==> config.mk <==
export PLATFORM = ihp-sg13g2
export DESIGN_NAME = time_sequencer
export DESIGN_NICKNAME = d
export VERILOG_FILES = /design/src/rtl/d2_clock_pkg.sv /design/src/rtl/button_debounce.sv /design/src/rtl/time_sequencer.sv
export SDC_FILE = /design/constraint.sdc
export NUM_CORES = 1
export LEC_CHECK = 0
export BUFFER_PORTS_ARGS = -buffer_cell sg13g2_buf_1
export CAP_MARGIN = 20
export CORE_MARGIN = 24
export CORE_UTILIZATION = 61
export CTS_CLUSTER_DIAMETER = 200
export DETAILED_ROUTE_END_ITERATION = 8
export PLACE_DENSITY = 0.84
export SYNTH_ARGS = -nofsm -noshare
export SYNTH_HDL_FRONTEND = slang
export SYNTH_SLANG_ARGS = --single-unit
==> constraint.sdc <==
create_clock -name clock -period 2.5 [get_ports clock]
set_input_delay 0 -clock clock [delete_from_list [all_inputs] [get_ports clock]]
set_output_delay 0 -clock clock [all_outputs]
set_load 0.02 [all_outputs]
==> src/rtl/d2_clock_pkg.sv <==
// rtl/d2_clock_pkg.sv - shared types, digit indices and limits for the D2 clock sequencer
package d2_clock_pkg;

    typedef enum logic [1:0] {
        RUN     = 2'b00,
        SET_HR  = 2'b01,
        SET_MIN = 2'b10
    } set_state_t;

    // Kind of strobe burst to issue; a pending slot holds one of these.
    typedef enum logic [2:0] {
        REQ_NONE,
        REQ_TICK,
        REQ_HR,
        REQ_MIN,
        REQ_SEC0
    } req_t;

    localparam int SEC_U = 0;
    localparam int SEC_T = 1;
    localparam int MIN_U = 2;
    localparam int MIN_T = 3;
    localparam int HR_U  = 4;
    localparam int HR_T  = 5;

    localparam logic [3:0] LIM_9 = 4'd9;
    localparam logic [3:0] LIM_5 = 4'd5;
    localparam logic [3:0] LIM_2 = 4'd2;
    localparam logic [3:0] LIM_3 = 4'd3;

    // At or beyond the limit, so unreachable values also wrap to zero.
    function automatic logic at_limit(input logic [3:0] value, input logic [3:0] limit);
        return value >= limit;
    endfunction

endpackage

==> src/rtl/button_debounce.sv <==
// rtl/button_debounce.sv - two-flop synchroniser, debounce counter and press-event pulse
module button_debounce #(
    parameter int DEBOUNCE_CYCLES = 1024
) (
    input  logic clock,
    input  logic n_reset,
    input  logic btn_i,
    output logic press_o
);

    localparam int CW = $clog2(DEBOUNCE_CYCLES + 1);
    localparam logic [CW-1:0] CNT_LAST = CW'(DEBOUNCE_CYCLES - 1);

    logic          sync1_q, sync2_q;
    logic          level_q, level_d;
    logic          press_q, press_d;
    logic [CW-1:0] cnt_q, cnt_d;

    // Any sample agreeing with the accepted level restarts the stability count.
    always_comb begin
        level_d = level_q;
        cnt_d   = '0;
        press_d = 1'b0;
        if (sync2_q != level_q) begin
            if (cnt_q == CNT_LAST) begin
                level_d = sync2_q;
                press_d = sync2_q;
            end else begin
                cnt_d = cnt_q + 1'b1;
            end
        end
    end

    always_ff @(posedge clock or negedge n_reset) begin
        if (!n_reset) begin
            sync1_q <= 1'b0;
            sync2_q <= 1'b0;
            level_q <= 1'b0;
            press_q <= 1'b0;
            cnt_q   <= '0;
        end else begin
            sync1_q <= btn_i;
            sync2_q <= sync1_q;
            level_q <= level_d;
            press_q <= press_d;
            cnt_q   <= cnt_d;
        end
    end

    assign press_o = press_q;

endmodule

==> src/rtl/time_sequencer.sv <==
// rtl/time_sequencer.sv - 1 Hz time base, HH:MM:SS carry decode and two-button set mode
module time_sequencer
    import d2_clock_pkg::*;
#(
    parameter int CLK_HZ          = 32768,
    parameter int DEBOUNCE_CYCLES = 1024
) (
    input  logic        clock,
    input  logic        n_reset,
    input  logic [23:0] digits,
    input  logic        mode_btn,
    input  logic        adv_btn,
    output logic [5:0]  increment,
    output logic [5:0]  zero,
    output logic        second,
    output logic [1:0]  set_state
);

    localparam int PW = (CLK_HZ > 1) ? $clog2(CLK_HZ) : 1;
    localparam logic [PW-1:0] PRESC_MAX = PW'(CLK_HZ - 1);

    set_state_t    state_q, state_d;
    req_t          pend_q, pend_d;
    req_t          req, issue;
    logic [PW-1:0] presc_q, presc_d;
    logic [5:0]    inc_q, inc_d;
    logic [5:0]    zero_q, zero_d;
    logic          sec_q, sec_d;
    logic          mode_ev, adv_ev;

    button_debounce #(.DEBOUNCE_CYCLES(DEBOUNCE_CYCLES)) u_mode_db (
        .clock   (clock),
        .n_reset (n_reset),
        .btn_i   (mode_btn),
        .press_o (mode_ev)
    );

    button_debounce #(.DEBOUNCE_CYCLES(DEBOUNCE_CYCLES)) u_adv_db (
        .clock   (clock),
        .n_reset (n_reset),
        .btn_i   (adv_btn),
        .press_o (adv_ev)
    );

    // Mode always beats adv; the tick still fires when mode arrives in RUN.
    always_comb begin
        state_d = state_q;
        presc_d = '0;
        req     = REQ_NONE;
        case (state_q)
            RUN: begin
                presc_d = (presc_q == PRESC_MAX) ? '0 : presc_q + 1'b1;
                if (presc_q == PRESC_MAX) req = REQ_TICK;
                if (mode_ev) begin
                    state_d = SET_HR;
                    presc_d = '0;
                end
            end
            SET_HR: begin
                if (mode_ev)     state_d = SET_MIN;
                else if (adv_ev) req = REQ_HR;
            end
            SET_MIN: begin
                if (mode_ev) begin
                    state_d = RUN;
                    req     = REQ_SEC0;
                end else if (adv_ev) begin
                    req = REQ_MIN;
                end
            end
            default: state_d = RUN;
        endcase
    end

    // While strobes are out, digits are stale; defer new work by one cycle.
    always_comb begin
        issue  = REQ_NONE;
        pend_d = pend_q;
        if (|inc_q) begin
            if (pend_q == REQ_NONE) pend_d = req;
        end else if (pend_q != REQ_NONE) begin
            issue  = pend_q;
            pend_d = req;
        end else begin
            issue = req;
        end
    end

    logic [3:0] su, st, mu, mt, hu, ht;
    logic       su_l, st_l, mu_l, mt_l, hu_l, ht_l, hr_wrap;
    logic       sec_go, min_go, hr_go;
    logic [5:0] zero_raw;

    always_comb begin
        su      = digits[SEC_U*4 +: 4];
        st      = digits[SEC_T*4 +: 4];
        mu      = digits[MIN_U*4 +: 4];
        mt      = digits[MIN_T*4 +: 4];
        hu      = digits[HR_U*4 +: 4];
        ht      = digits[HR_T*4 +: 4];
        su_l    = at_limit(su, LIM_9);
        st_l    = at_limit(st, LIM_5);
        mu_l    = at_limit(mu, LIM_9);
        mt_l    = at_limit(mt, LIM_5);
        hu_l    = at_limit(hu, LIM_9);
        ht_l    = at_limit(ht, LIM_2);
        hr_wrap = ht_l && at_limit(hu, LIM_3);

        inc_d    = '0;
        zero_raw = {ht_l, hu_l || hr_wrap, mt_l, mu_l, st_l, su_l};
        sec_go   = 1'b0;
        min_go   = 1'b0;
        hr_go    = 1'b0;
        case (issue)
            REQ_TICK: sec_go = 1'b1;
            REQ_MIN:  min_go = 1'b1;
            REQ_HR:   hr_go  = 1'b1;
            REQ_SEC0: begin
                inc_d[SEC_U]    = 1'b1;
                inc_d[SEC_T]    = 1'b1;
                zero_raw[SEC_U] = 1'b1;
                zero_raw[SEC_T] = 1'b1;
            end
            default: ;
        endcase

        if (sec_go) begin
            inc_d[SEC_U] = 1'b1;
            inc_d[SEC_T] = su_l;
            min_go       = su_l && st_l;
        end
        // Minute adjust never carries into hours; only a running tick does.
        if (min_go) begin
            inc_d[MIN_U] = 1'b1;
            inc_d[MIN_T] = mu_l;
            if (sec_go && mu_l && mt_l) hr_go = 1'b1;
        end
        if (hr_go) begin
            inc_d[HR_U] = 1'b1;
            inc_d[HR_T] = hu_l || hr_wrap;
        end

        zero_d = zero_raw & inc_d;
        sec_d  = (issue == REQ_TICK);
    end

    always_ff @(posedge clock or negedge n_reset) begin
        if (!n_reset) begin
            state_q <= RUN;
            presc_q <= '0;
            pend_q  <= REQ_NONE;
            inc_q   <= '0;
            zero_q  <= '0;
            sec_q   <= 1'b0;
        end else begin
            state_q <= state_d;
            presc_q <= presc_d;
            pend_q  <= pend_d;
            inc_q   <= inc_d;
            zero_q  <= zero_d;
            sec_q   <= sec_d;
        end
    end

    assign increment = inc_q;
    assign zero      = zero_q;
    assign second    = sec_q;
    assign set_state = state_q;

endmodule

==> metrics.md, run 1 <==
| Metric | Value |
|---|---|
| Run status | `finished, violations left` |
| Failing checks | `fanout limit` |
| Largest area contributor in the netlist | `dfrbpq_1` |
| Placed cell areas | `about 5400 µm²` |
| Sequential power share | `0.619` |
| Syn_area_per_cell | `approximately 19 µm²` |
| I/O pins | `43` |
| Post-synth top cells | `dfrbpq_1 (60), nor2_1 (44), nand2_1 (20), xor2_1 (20), xnor2_1 (18)` |
| Distinct cells, synth | `28` |
| Number of vias per cell | `6.014` |
| Seq cells post-synth | `60` |
| Largest net degree at the start of global routing | `17` |
| Synth Cell Area | `between 5000 and 6000 µm²` |
| Via count | `between 2k and 2.5k` |
| Peak supply drop | `0.002469 V` |
| Row count | `23` |
| Final period util | `0.7575` |
| Worst hold path startpoint | `digits[14]` |
| DRC viols | `0` |
| Die H | `139.1 µm` |
| WL per Instance | `23.01 µm` |
| Iter 0 DRT Violations | `~160` |
| Max Slew Vio Count | `0` |
| Top-count cell post-synth | `dfrbpq_1` |
| First-pass GRT wire length | `approximately 13 mm` |
| # diodes | `0` |
| Final Cell Area | `6047 µm²` |
| Post-route ant nets | `0` |
| Fin util | `0.7667` |
| RePlAce Congestion | `between 0.4 and 0.5` |
| Final Skew | `~0.0067 ns` |
| Ys flop type | `dfrbpq_1` |
| Core Area | `around 7900 µm²` |
| Chip width | `139.1 µm` |
| Initial antenna violation count | `0` |
| Hpwl dp | `between 5 and 6 mm` |
| Crit start category | `flip-flop` |
| Tmin final | `around 1.9 ns` |
| Critical path origin | `presc_q[0]$_DFF_PN0_` |
| Skew-Pair Late Insertion Delay | `approximately 0.33 ns` |
| Flop2flop setup slack | `0.61 ns` |
| Area Overhead vs Synth | `19.51%` |
| Share of cells above drive strength 1 | `0.05949` |
| RSZ-0062 raised after global routing | `false` |
| Area occupied by multi-input gates | `1976 µm²` |
| CTS tree | `done` |
| Crit end category | `flip-flop` |
| Synthesized Nets | `roughly 300` |
| Clock Sinks | `60` |
| Internal power | `between 1500 and 2000 µW` |
| Worst-Margin Slew | `0.3485 ns` |
| Post-synthesis xor/xnor area fraction | `0.1090` |
| Share of the synthesized area in the top cell type | `0.5809` |
| Total wire length | `8.122 mm` |
| Net Switching | `just under 300 µW` |
| Max transition margin | `0.8610` |
| Post-synthesis compound-gate area fraction | `0.03655` |
| Net Sw Frac | `0.1403` |
| Post-Syn Instances | `about 270` |
| CP Class | `flip-flop to flip-flop` |
| Worst path arrival time | `2.10 ns` |
| Htree depth | `4` |
| Simple-gate share of the synthesized area | `0.2341` |
| P_leak | `0.1589 µW` |
| Starting density of the core | `0.6416` |
| Resize count post-CTS | `0` |
| Maxcap violations | `0` |
| Total track usage | `0.06193` |
| Worst EP required | `around 2.7 ns` |
| Final setup viols | `0` |
| Reg2reg end | `zero[5]$_DFF_PN0_` |
| Pwr Density | `about 350 nW/µm²` |
| Post-Place Cells | `around 320` |
| Die ar. | `19340 µm²` |
| Final setup TNS | `0 ns` |
| Hold Path Class | `input pin to flip-flop` |
| Setup bufs post-CTS | `0` |
| Reg area | `~2900 µm²` |
| Port Buffer Count | `41` |
| Hold Fails Final Rpt | `0` |
| TAP cells | `0` |
| CTS buffer count | `17` |
| Clock power frac | `0.353` |
| Gate power share | `0.028` |
| Final non-filler cell total | `between 300 and 400` |
| Root Buffer | `buf_4` |
| Clock tree buffer depth | `2` |
| Vias in the first global route | `about 2.1k` |
| FF-to-FF Start | `presc_q[0]$_DFF_PN0_` |
| Post-CTS Hold Fix Bufs | `17` |
| Ranking of synthesized cells by area | `dfrbpq_1 (58%), nor2_1 (6.3%), xor2_1 (5.7%)` |
| Max-fanout violation count | `1` |
| Max Fclk | `528.1 MHz` |
| Register area share after synthesis | `0.5809` |
| Congestion Overflow GR | `0` |
| Clock-pin slew on the worst setup and hold paths | `around 0.03 ns` |
| Worst Hold Path EP | `increment[4]$_DFF_PN0_` |
| # nets final | `approximately 380` |
| Hold path cells | `6` |
| Mux contribution to synthesized area | `0.01076` |
| Total power | `between 2000 and 2500 µW` |
| Pre-antenna DRT Iters | `4` |
| Main combinational cell family by area after synthesis | `simple AND/OR/NAND/NOR gates` |
| Reg2reg path depth | `6` |
| Yosys warns | `1` |
| Fillers | `302` |
| Crit-path max FO | `8` |
-- routing by layer --
metal	global-route usage	wire length, µm	up-vias
Metal3	0.07751	2810	64
Metal4	0	363	0
Metal5	0	0	-
Metal2	0.1830	4948	942
Metal1	-	-	1117
-- flip-flops by register name (all words and copies together) (netlist names), 2 cells and up --
name             flops
set_state            2
u_adv_db.cnt_q      11
presc_q             15
u_mode_db.cnt_q     11
zero                 5
increment            4
pend_q               3
-- layout make-up --
class	instances	share of cell area
timing repair buffer	71	0.1107
clock inverter	4	0.003600
clock buffer	17	0.06481
inverter	9	0.008101
sequential	60	0.4860
multi-input combinational	192	0.3267
-- cells in the final DEF (no fill, tap or decap) --
| cell type | count |
|---|---|
| dfrbpq_1 | 60 |
| buf_1 | 54 |
| nor2_1 | 44 |
| nand2_1 | 20 |
| xor2_1 | 20 |
| xnor2_1 | 18 |
| dlygate4sd3_1 | 17 |
| buf_8 | 16 |
| inv_1 | 13 |
| nand3_1 | 9 |
| nor3_1 | 9 |
| o21ai_1 | 8 |
| nand4_1 | 7 |
| nor2b_1 | 7 |
| nand2b_1 | 7 |
| and2_1 | 6 |
| or2_1 | 6 |
| and4_1 | 5 |
| and3_1 | 4 |
| nor4_1 | 4 |
| a221oi_1 | 4 |
| a22oi_1 | 3 |
| or2_2 | 3 |
| mux2_1 | 3 |
| or4_1 | 2 |
| and4_2 | 1 |
| a21o_1 | 1 |
| a21oi_1 | 1 |
| buf_4 | 1 |
-- cells by family after synthesis --
| family | after synthesis |
|---|---|
| AND/OR/NAND/NOR | 134 |
| flip-flops | 60 |
| AO/OA/AOI/OAI | 17 |
| multiplexers | 3 |
| XOR/XNOR | 38 |
| buffers and inverters | 19 |
-- how the worst max path moves through the flow --
stage | cells after the start | to | slack [ns]
finish | 6 | zero[5]$_DFF_PN0_ | 0.61
global route | 6 | increment[5]$_DFF_PN0_ | 0.48
floorplan | 7 | increment[5]$_DFF_PN0_ | 1.22
detailed placement | 5 | zero[5]$_DFF_PN0_ | 1.03
CTS | 6 | zero[5]$_DFF_PN0_ | 0.66
global placement | 5 | zero[5]$_DFF_PN0_ | 1.05
-- stage by stage --
step                      setup slack (ns)  hold WS, ns
after global routing                0.4790      0.09341
after detailed placement             1.034      0.08605
after global placement               1.051      0.08455
after CTS                           0.6601     0.005514
final                               0.6063      0.07838
after floorplan                      1.220      0.03223
-- power by group through the flow --
stage	combinational, µW	clock [µW]	sequential, µW
after CTS	57.7	762	1310
after detailed placement	42.6	0	1320
after global routing	65.8	802	1310
after global placement	41.2	0	1320
after floorplan	15.9	0	1320
final	59.4	747	1310
-- worst max-delay path: stages, from the launching register on --
cell and delay, ns:
dfrbpq_1 0.22, and4_1 0.24, and3_1 0.25, a221oi_1 0.21, or4_1 0.29, a221oi_1 0.17
dlygate4sd3_1 0.40
No activity file was read; power rests on OpenSTA's default activity.
==> run 2, diff against run 1 <==
ABC_AREA = 1   (was default)
CORE_UTILIZATION = 50   (was 61)
PLACE_DENSITY = 0.74   (was 0.84)
clock period = 1.7 ns   (was 2.5 ns; I/O delays follow)
==> metrics.md, run 2 <==
| Metric | Value |
|---|---|
| Run status | `finished, violations left` |
| Failing checks | `fanout limit, setup timing` |
| Largest net degree at the start of global routing | `17` |
| Core Area | `between 9000 and 10000 µm²` |
| Peak supply drop | `~0.0059 V` |
| Ranking of synthesized cells by area | `dfrbpq_1 (63%), nor3_1 (6.8%), nor2_1 (6.3%)` |
| Iter 0 DRT Violations | `101` |
| Starting density of the core | `0.5131` |
| Vias in the first global route | `2136` |
| Final setup margin | `-0.03214 ns` |
| Root Buffer | `buf_4` |
| Maxcap violations | `0` |
| Max Fclk | `between 500 and 600 MHz` |
| Regs by FF count | `presc_q x15, u_adv_db.cnt_q x11, u_mode_db.cnt_q x11` |
| Post-synthesis compound-gate area fraction | `0.04052` |
| Largest area contributor in the netlist | `dfrbpq_1` |
| Reg with most FFs | `presc_q` |
| Max Slew Vio Count | `0` |
| Share of the synthesized area in the top cell type | `0.6252` |
| Simple-gate share of the synthesized area | `0.2624` |
| Number of vias per cell | `5.137` |
| CTS buffer count | `17` |
| Max reg flops | `15` |
| RSZ-0062 raised after global routing | `true` |
| Worst-Margin Slew | `0.2255 ns` |
| DRC viols | `0` |
| Post-Syn Instances | `about 280` |
| Hold slack final | `roughly 0.035 ns` |
| Area occupied by multi-input gates | `1522 µm²` |
| Final period util | `1.019` |
| Total wire length | `approximately 7.5 mm` |
| Hold Path Class | `input pin to flip-flop` |
| Final setup viols | `2` |
| RePlAce Congestion | `between 0.5 and 0.6` |
| P_leak | `around 0.23 µW` |
| I/O pins | `43` |
| Synth Cell Area | `roughly 4700 µm²` |
| First-pass GRT wire length | `12.54 mm` |
| Main combinational cell family by area after synthesis | `simple AND/OR/NAND/NOR gates` |
| Crit end category | `flip-flop` |
| Clock Sinks | `60` |
| Skew-Pair Late Insertion Delay | `around 0.33 ns` |
| Clock-pin slew on the worst setup and hold paths | `0.03 ns` |
| Post-Place Cells | `~330` |
| Hpwl dp | `~5.3 mm` |
| Reg area | `roughly 2900 µm²` |
| Register area share after synthesis | `0.6252` |
| Die H | `145.0 µm` |
| Via count | `around 2k` |
| Synthesized Nets | `between 300 and 400` |
| Post-synth top cells | `dfrbpq_1 (60), inv_1 (42), nor2_1 (41), nand2_1 (35), nor3_1 (35)` |
| Fillers | `443` |
| CTS tree | `done` |
| Tmin final | `around 1.7 ns` |
| Distinct cells, synth | `21` |
| Final Skew | `0.004462 ns` |
| # diodes | `0` |
| Commonest cells after routing, fill and taps aside | `buf_1 (83), dfrbpq_1 (57), inv_1 (45), nor2_1 (40)` |
| Worst EP required | `between 1.5 and 2 ns` |
| Syn_area_per_cell | `16.97 µm²` |
| Worst path arrival time | `about 1.9 ns` |
| Area Overhead vs Synth | `27.67%` |
| Pwr Density | `between 500 and 600 nW/µm²` |
| Die ar. | `21010 µm²` |
| Initial antenna violation count | `0` |
| Total track usage | `0.05326` |
| Pre-antenna DRT Iters | `4` |
| Crit start category | `flip-flop` |
| Clock tree buffer depth | `2` |
| Post-route ant nets | `0` |
| Top-count cell post-synth | `dfrbpq_1` |
| Post-synthesis xor/xnor area fraction | `0.009263` |
| Max-fanout violation count | `1` |
| Max transition margin | `0.9101` |
| Seq cells post-synth | `60` |
| Row count | `25` |
| Hold Fails Final Rpt | `0` |
| TAP cells | `0` |
| Congestion Overflow GR | `0` |
| Htree depth | `4` |
| Commonest non-fill, non-tap cell in the layout | `buf_1` |
| Chip width | `around 140 µm` |
| CP Class | `flip-flop to flip-flop` |
| Final non-filler cell total | `394` |
| # nets final | `approximately 410` |
| Share of cells above drive strength 1 | `0.1066` |
| WL per Instance | `~19 µm` |
| Crit-path max FO | `4` |
| Port Buffer Count | `41` |
| Yosys warns | `1` |
| Mux contribution to synthesized area | `0.003860` |
| Ys flop type | `dfrbpq_1` |
==> run 2: area by class of cell <==
| cell class | instances | share of cell area |
|---|---|---|
| timing repair buffer | 89 | 0.1321 |
| sequential | 60 | 0.4906 |
| clock inverter | 4 | 0.003628 |
| multi-input combinational | 170 | 0.2536 |
| clock buffer | 28 | 0.07860 |
| inverter | 43 | 0.04141 |
==> run 2: where the power goes <==
part	switching [µW]	total (µW)	internal, µW
combinational	38.7	81.2	42.4
sequential	4.44	1920	1910
clock	416	1200	787
total	460	3200	2740
==> run 2: metal layers <==
metal | track usage | vias to the layer above | wire (µm)
Metal4 | 0 | 0 | 101
Metal2 | 0.1372 | 855 | 4148
Metal3 | 0.08228 | 19 | 3263
Metal1 | - | 1150 | -
Metal5 | 0 | - | 0
==> run 2: stage by stage <==
step	instance area (µm²)	power (µW)	worst slack (ns)	utilization	TNS (ns)
6_report	6002	3202	-0.03214	0.6551	-0.05987
5_1_grt	6002	3305	-0.2155	0.6551	-0.7924
4_1_cts	5988	3222	-0.02283	0.6535	-0.03411
3_5_place_dp	5120	1994	-0.03206	0.5588	-0.06211
3_3_place_gp	5120	1992	0.03461	0.5588	0
2_1_floorplan	4705	1954	-0.05859	-	-0.1172
==> run 2: worst paths after layout <==
kind                                            start                    endpoint  slack, ns  cells past startpoint
setup / recovery                 presc_q[2]$_DFF_PN0_      increment[5]$_DFF_PN0_      -0.03                     16
hold / removal                              digits[9]      increment[4]$_DFF_PN0_       0.03                      5
setup reg to reg                 presc_q[2]$_DFF_PN0_      increment[5]$_DFF_PN0_      -0.03                     16
hold reg to reg            u_adv_db.sync1_q$_DFF_PN0_  u_adv_db.sync2_q$_DFF_PN0_       0.19                      0
max in group asynchronous                     n_reset           zero[5]$_DFF_PN0_       0.84                      4
min in group asynchronous                     n_reset        presc_q[6]$_DFF_PN0_       0.35                      2
==> run 2: repair_timing <==
| item | 4_1_cts | 5_1_grt |
|---|---|---|
| pin swaps | 0 | 1 |
| hold buffers | 16 | 0 |
| resized for setup | 1 | 8 |
| endpoints found under the setup margin | 2 | 13 |
| setup buffers | 15 | 3 |
| endpoints found under the hold margin | 12 | 0 |
==> run 2: critical path: stages, from the launching register on <==
cell	delay [ns]
dfrbpq_2	0.22
inv_8	0.03
nor3_2	0.10
nand4_1	0.16
nor3_2	0.11
nand4_1	0.15
nor3_2	0.11
nand3_1	0.11
nand2_2	0.05
nand2_2	0.05
nand2_2	0.05
nand4_1	0.14
nand2_2	0.06
nand4_1	0.12
nand2_2	0.06
nand2_2	0.07
nor2b_2	0.05
==> run 2: logic make-up after synthesis <==
logic type / after synthesis
buffers and inverters: 47
xor gates and xnor gates: 3
muxes: 1
and+or+nand+nor: 145
DFF: 60
AOI/OAI and AO/OA: 21
==> run 3, diff against run 2 <==
CTS_CLUSTER_DIAMETER = default   (was 200)
TNS_END_PERCENT = 1   (was default)
==> metrics.md, run 3 (synthesis results as in run 2) <==
| Metric | Value |
|---|---|
| Chip width | `~140 µm` |
| Crit-path max FO | `4` |
| Regs by FF count | `presc_q x15, u_adv_db.cnt_q x11, u_mode_db.cnt_q x11` |
| Worst-Margin Slew | `0.2314 ns` |
| Total power | `3091 µW` |
| Reg2reg path depth | `16` |
| Critical path's most frequent cell | `nand2_2` |
| Placed cell areas | `approximately 5000 µm²` |
| Core Area | `slightly above 9000 µm²` |
| Die H | `145.0 µm` |
| I/O pins | `43` |
| Port Buffer Count | `41` |
| Max transition margin | `0.9077` |
| Hold Path Class | `input pin to flip-flop` |
| Clock tree buffer depth | `2` |
| WP depth | `16` |
| Share of cells above drive strength 1 | `0.1123` |
| P_leak | `between 0.2 and 0.25 µW` |
| Root Buffer | `buf_4` |
| Row count | `25` |
| CTS buffer count | `17` |
| Final setup margin | `-0.06880 ns` |
| Die ar. | `21010 µm²` |
| Maxcap violations | `0` |
| Total wire length | `roughly 7.5 mm` |
| Failing checks | `fanout limit, setup timing` |
| # nets final | `roughly 400` |
| Final setup TNS | `-0.1609 ns` |
| Initial antenna violation count | `0` |
| Area Overhead vs Synth | `25.82%` |
| Crit start category | `flip-flop` |
| Worst EP required | `about 1.9 ns` |
| Bufs and invs on worst path | `1` |
| RePlAce Congestion | `0.5408` |
| Starting density of the core | `0.5131` |
| Hold Fails Final Rpt | `0` |
| Final Cell Area | `5915 µm²` |
| Via count | `between 2k and 2.5k` |
| Iter 0 DRT Violations | `90` |
| Final Skew | `roughly 0.0046 ns` |
| Hold slack final | `around 0.022 ns` |
| Critical Path Slowest Stage Cell | `dfrbpq_2` |
| Run status | `finished, violations left` |
| WL per Instance | `roughly 20 µm` |
| Reg with most FFs | `presc_q` |
| Skew-Pair Late Insertion Delay | `0.33 ns` |
| CP cell instances | `inv_8, nor3_2, nand4_1, nor3_2, nand4_1, nor3_2, nand3_1, nand2_2, nand2_2, nand2_2, nand4_1, nand2_2, nand4_1, nand2_2, nand2_2, nor2b_2` |
| CTS tree | `done` |
| Peak supply drop | `0.004895 V` |
| Clock Sinks | `60` |
| Final setup viols | `4` |
| Number of vias per cell | `5.433` |
| Max Slew Vio Count | `0` |
| Largest net degree at the start of global routing | `17` |
| RSZ-0062 raised after global routing | `true` |
| Pwr Density | `~520 nW/µm²` |
| CP delay by family, top | `simple AND/OR/NAND/NOR gates` |
| Clock-pin slew on the worst setup and hold paths | `roughly 0.03 ns` |
| Tmin final | `1.769 ns` |
| Vias in the first global route | `between 2k and 2.5k` |
| Total track usage | `0.05214` |
| Congestion Overflow GR | `0` |
| Final period util | `1.040` |
| DRC viols | `0` |
| Pre-antenna DRT Iters | `4` |
| Hold path cells | `4` |
| Commonest cells after routing, fill and taps aside | `buf_1 (75), dfrbpq_1 (57), inv_1 (46), nor2_1 (39)` |
| Max-fanout violation count | `1` |
| # diodes | `0` |
| Max Fclk | `565.4 MHz` |
| Critical path's largest stage delay | `approximately 0.21 ns` |
| TAP cells | `0` |
| Crit end category | `flip-flop` |
| Max reg flops | `15` |
| Commonest non-fill, non-tap cell in the layout | `buf_1` |
| Post-route ant nets | `0` |
| Hpwl dp | `roughly 5.4 mm` |
| First-pass GRT wire length | `about 12 mm` |
| DP Worst Slack | `-0.03188 ns` |
| Htree depth | `4` |
| CP Class | `flip-flop to flip-flop` |
| Worst path arrival time | `approximately 2.0 ns` |
-- run 3: power by group --
| group | total [µW] | switching [µW] | internal, µW |
|---|---|---|---|
| clock network | 1090 | 380 | 714 |
| registers | 1920 | 4.51 | 1910 |
| logic | 79.5 | 38.9 | 40.6 |
-- run 3: final timing paths --
path | from | end | slack (ns)
setup / recovery | presc_q[2]$_DFF_PN0_ | increment[5]$_DFF_PN0_ | -0.07
hold / removal | digits[16] | increment[5]$_DFF_PN0_ | 0.02
setup reg to reg | presc_q[2]$_DFF_PN0_ | increment[5]$_DFF_PN0_ | -0.07
hold reg to reg | u_adv_db.sync1_q$_DFF_PN0_ | u_adv_db.sync2_q$_DFF_PN0_ | 0.20
max in group asynchronous | n_reset | presc_q[5]$_DFF_PN0_ | 0.84
min in group asynchronous | n_reset | presc_q[0]$_DFF_PN0_ | 0.32
-- run 3: worst min-delay path: stages --
cell and delay [ns]:
buf_1 0.07, nor3_1 0.05, o21ai_1 0.08, nor2b_2 0.09
-- run 3: layout make-up --
class	count	area, µm²
Fill cell	446	3248
Sequential cell	60	2945
Multi-Input combinational cell	170	1537
Timing Repair Buffer	89	772.9
Clock buffer	17	391.9
Inverter	43	246.8
Clock inverter	4	21.77
-- run 3: metal layers --
layer   up-vias  part of all wire  global-route usage  wire, µm
Metal4        0             0.026                   0       196
Metal2      907              0.54              0.1309      4046
Metal3       35              0.43             0.08310      3213
Metal5        -                 0                   0         0
Metal1     1139                 -                   -         -
-- run 3: per-stage QoR --
stage / utilization / instances
finish: 0.6455 / 383
global route: 0.6455 / 383
CTS: 0.6388 / 382
detailed placement: 0.5622 / 339
global placement: 0.5622 / 339
floorplan: - / 277
-- run 3: timing repair --
item / 4_1_cts / 5_1_grt
setup buffers: 8 / 1
gates resized for setup: 1 / 12
hold endpoints to repair: 12 / 0
hold buffers: 14 / 0
endpoints found under the setup margin: 2 / 12
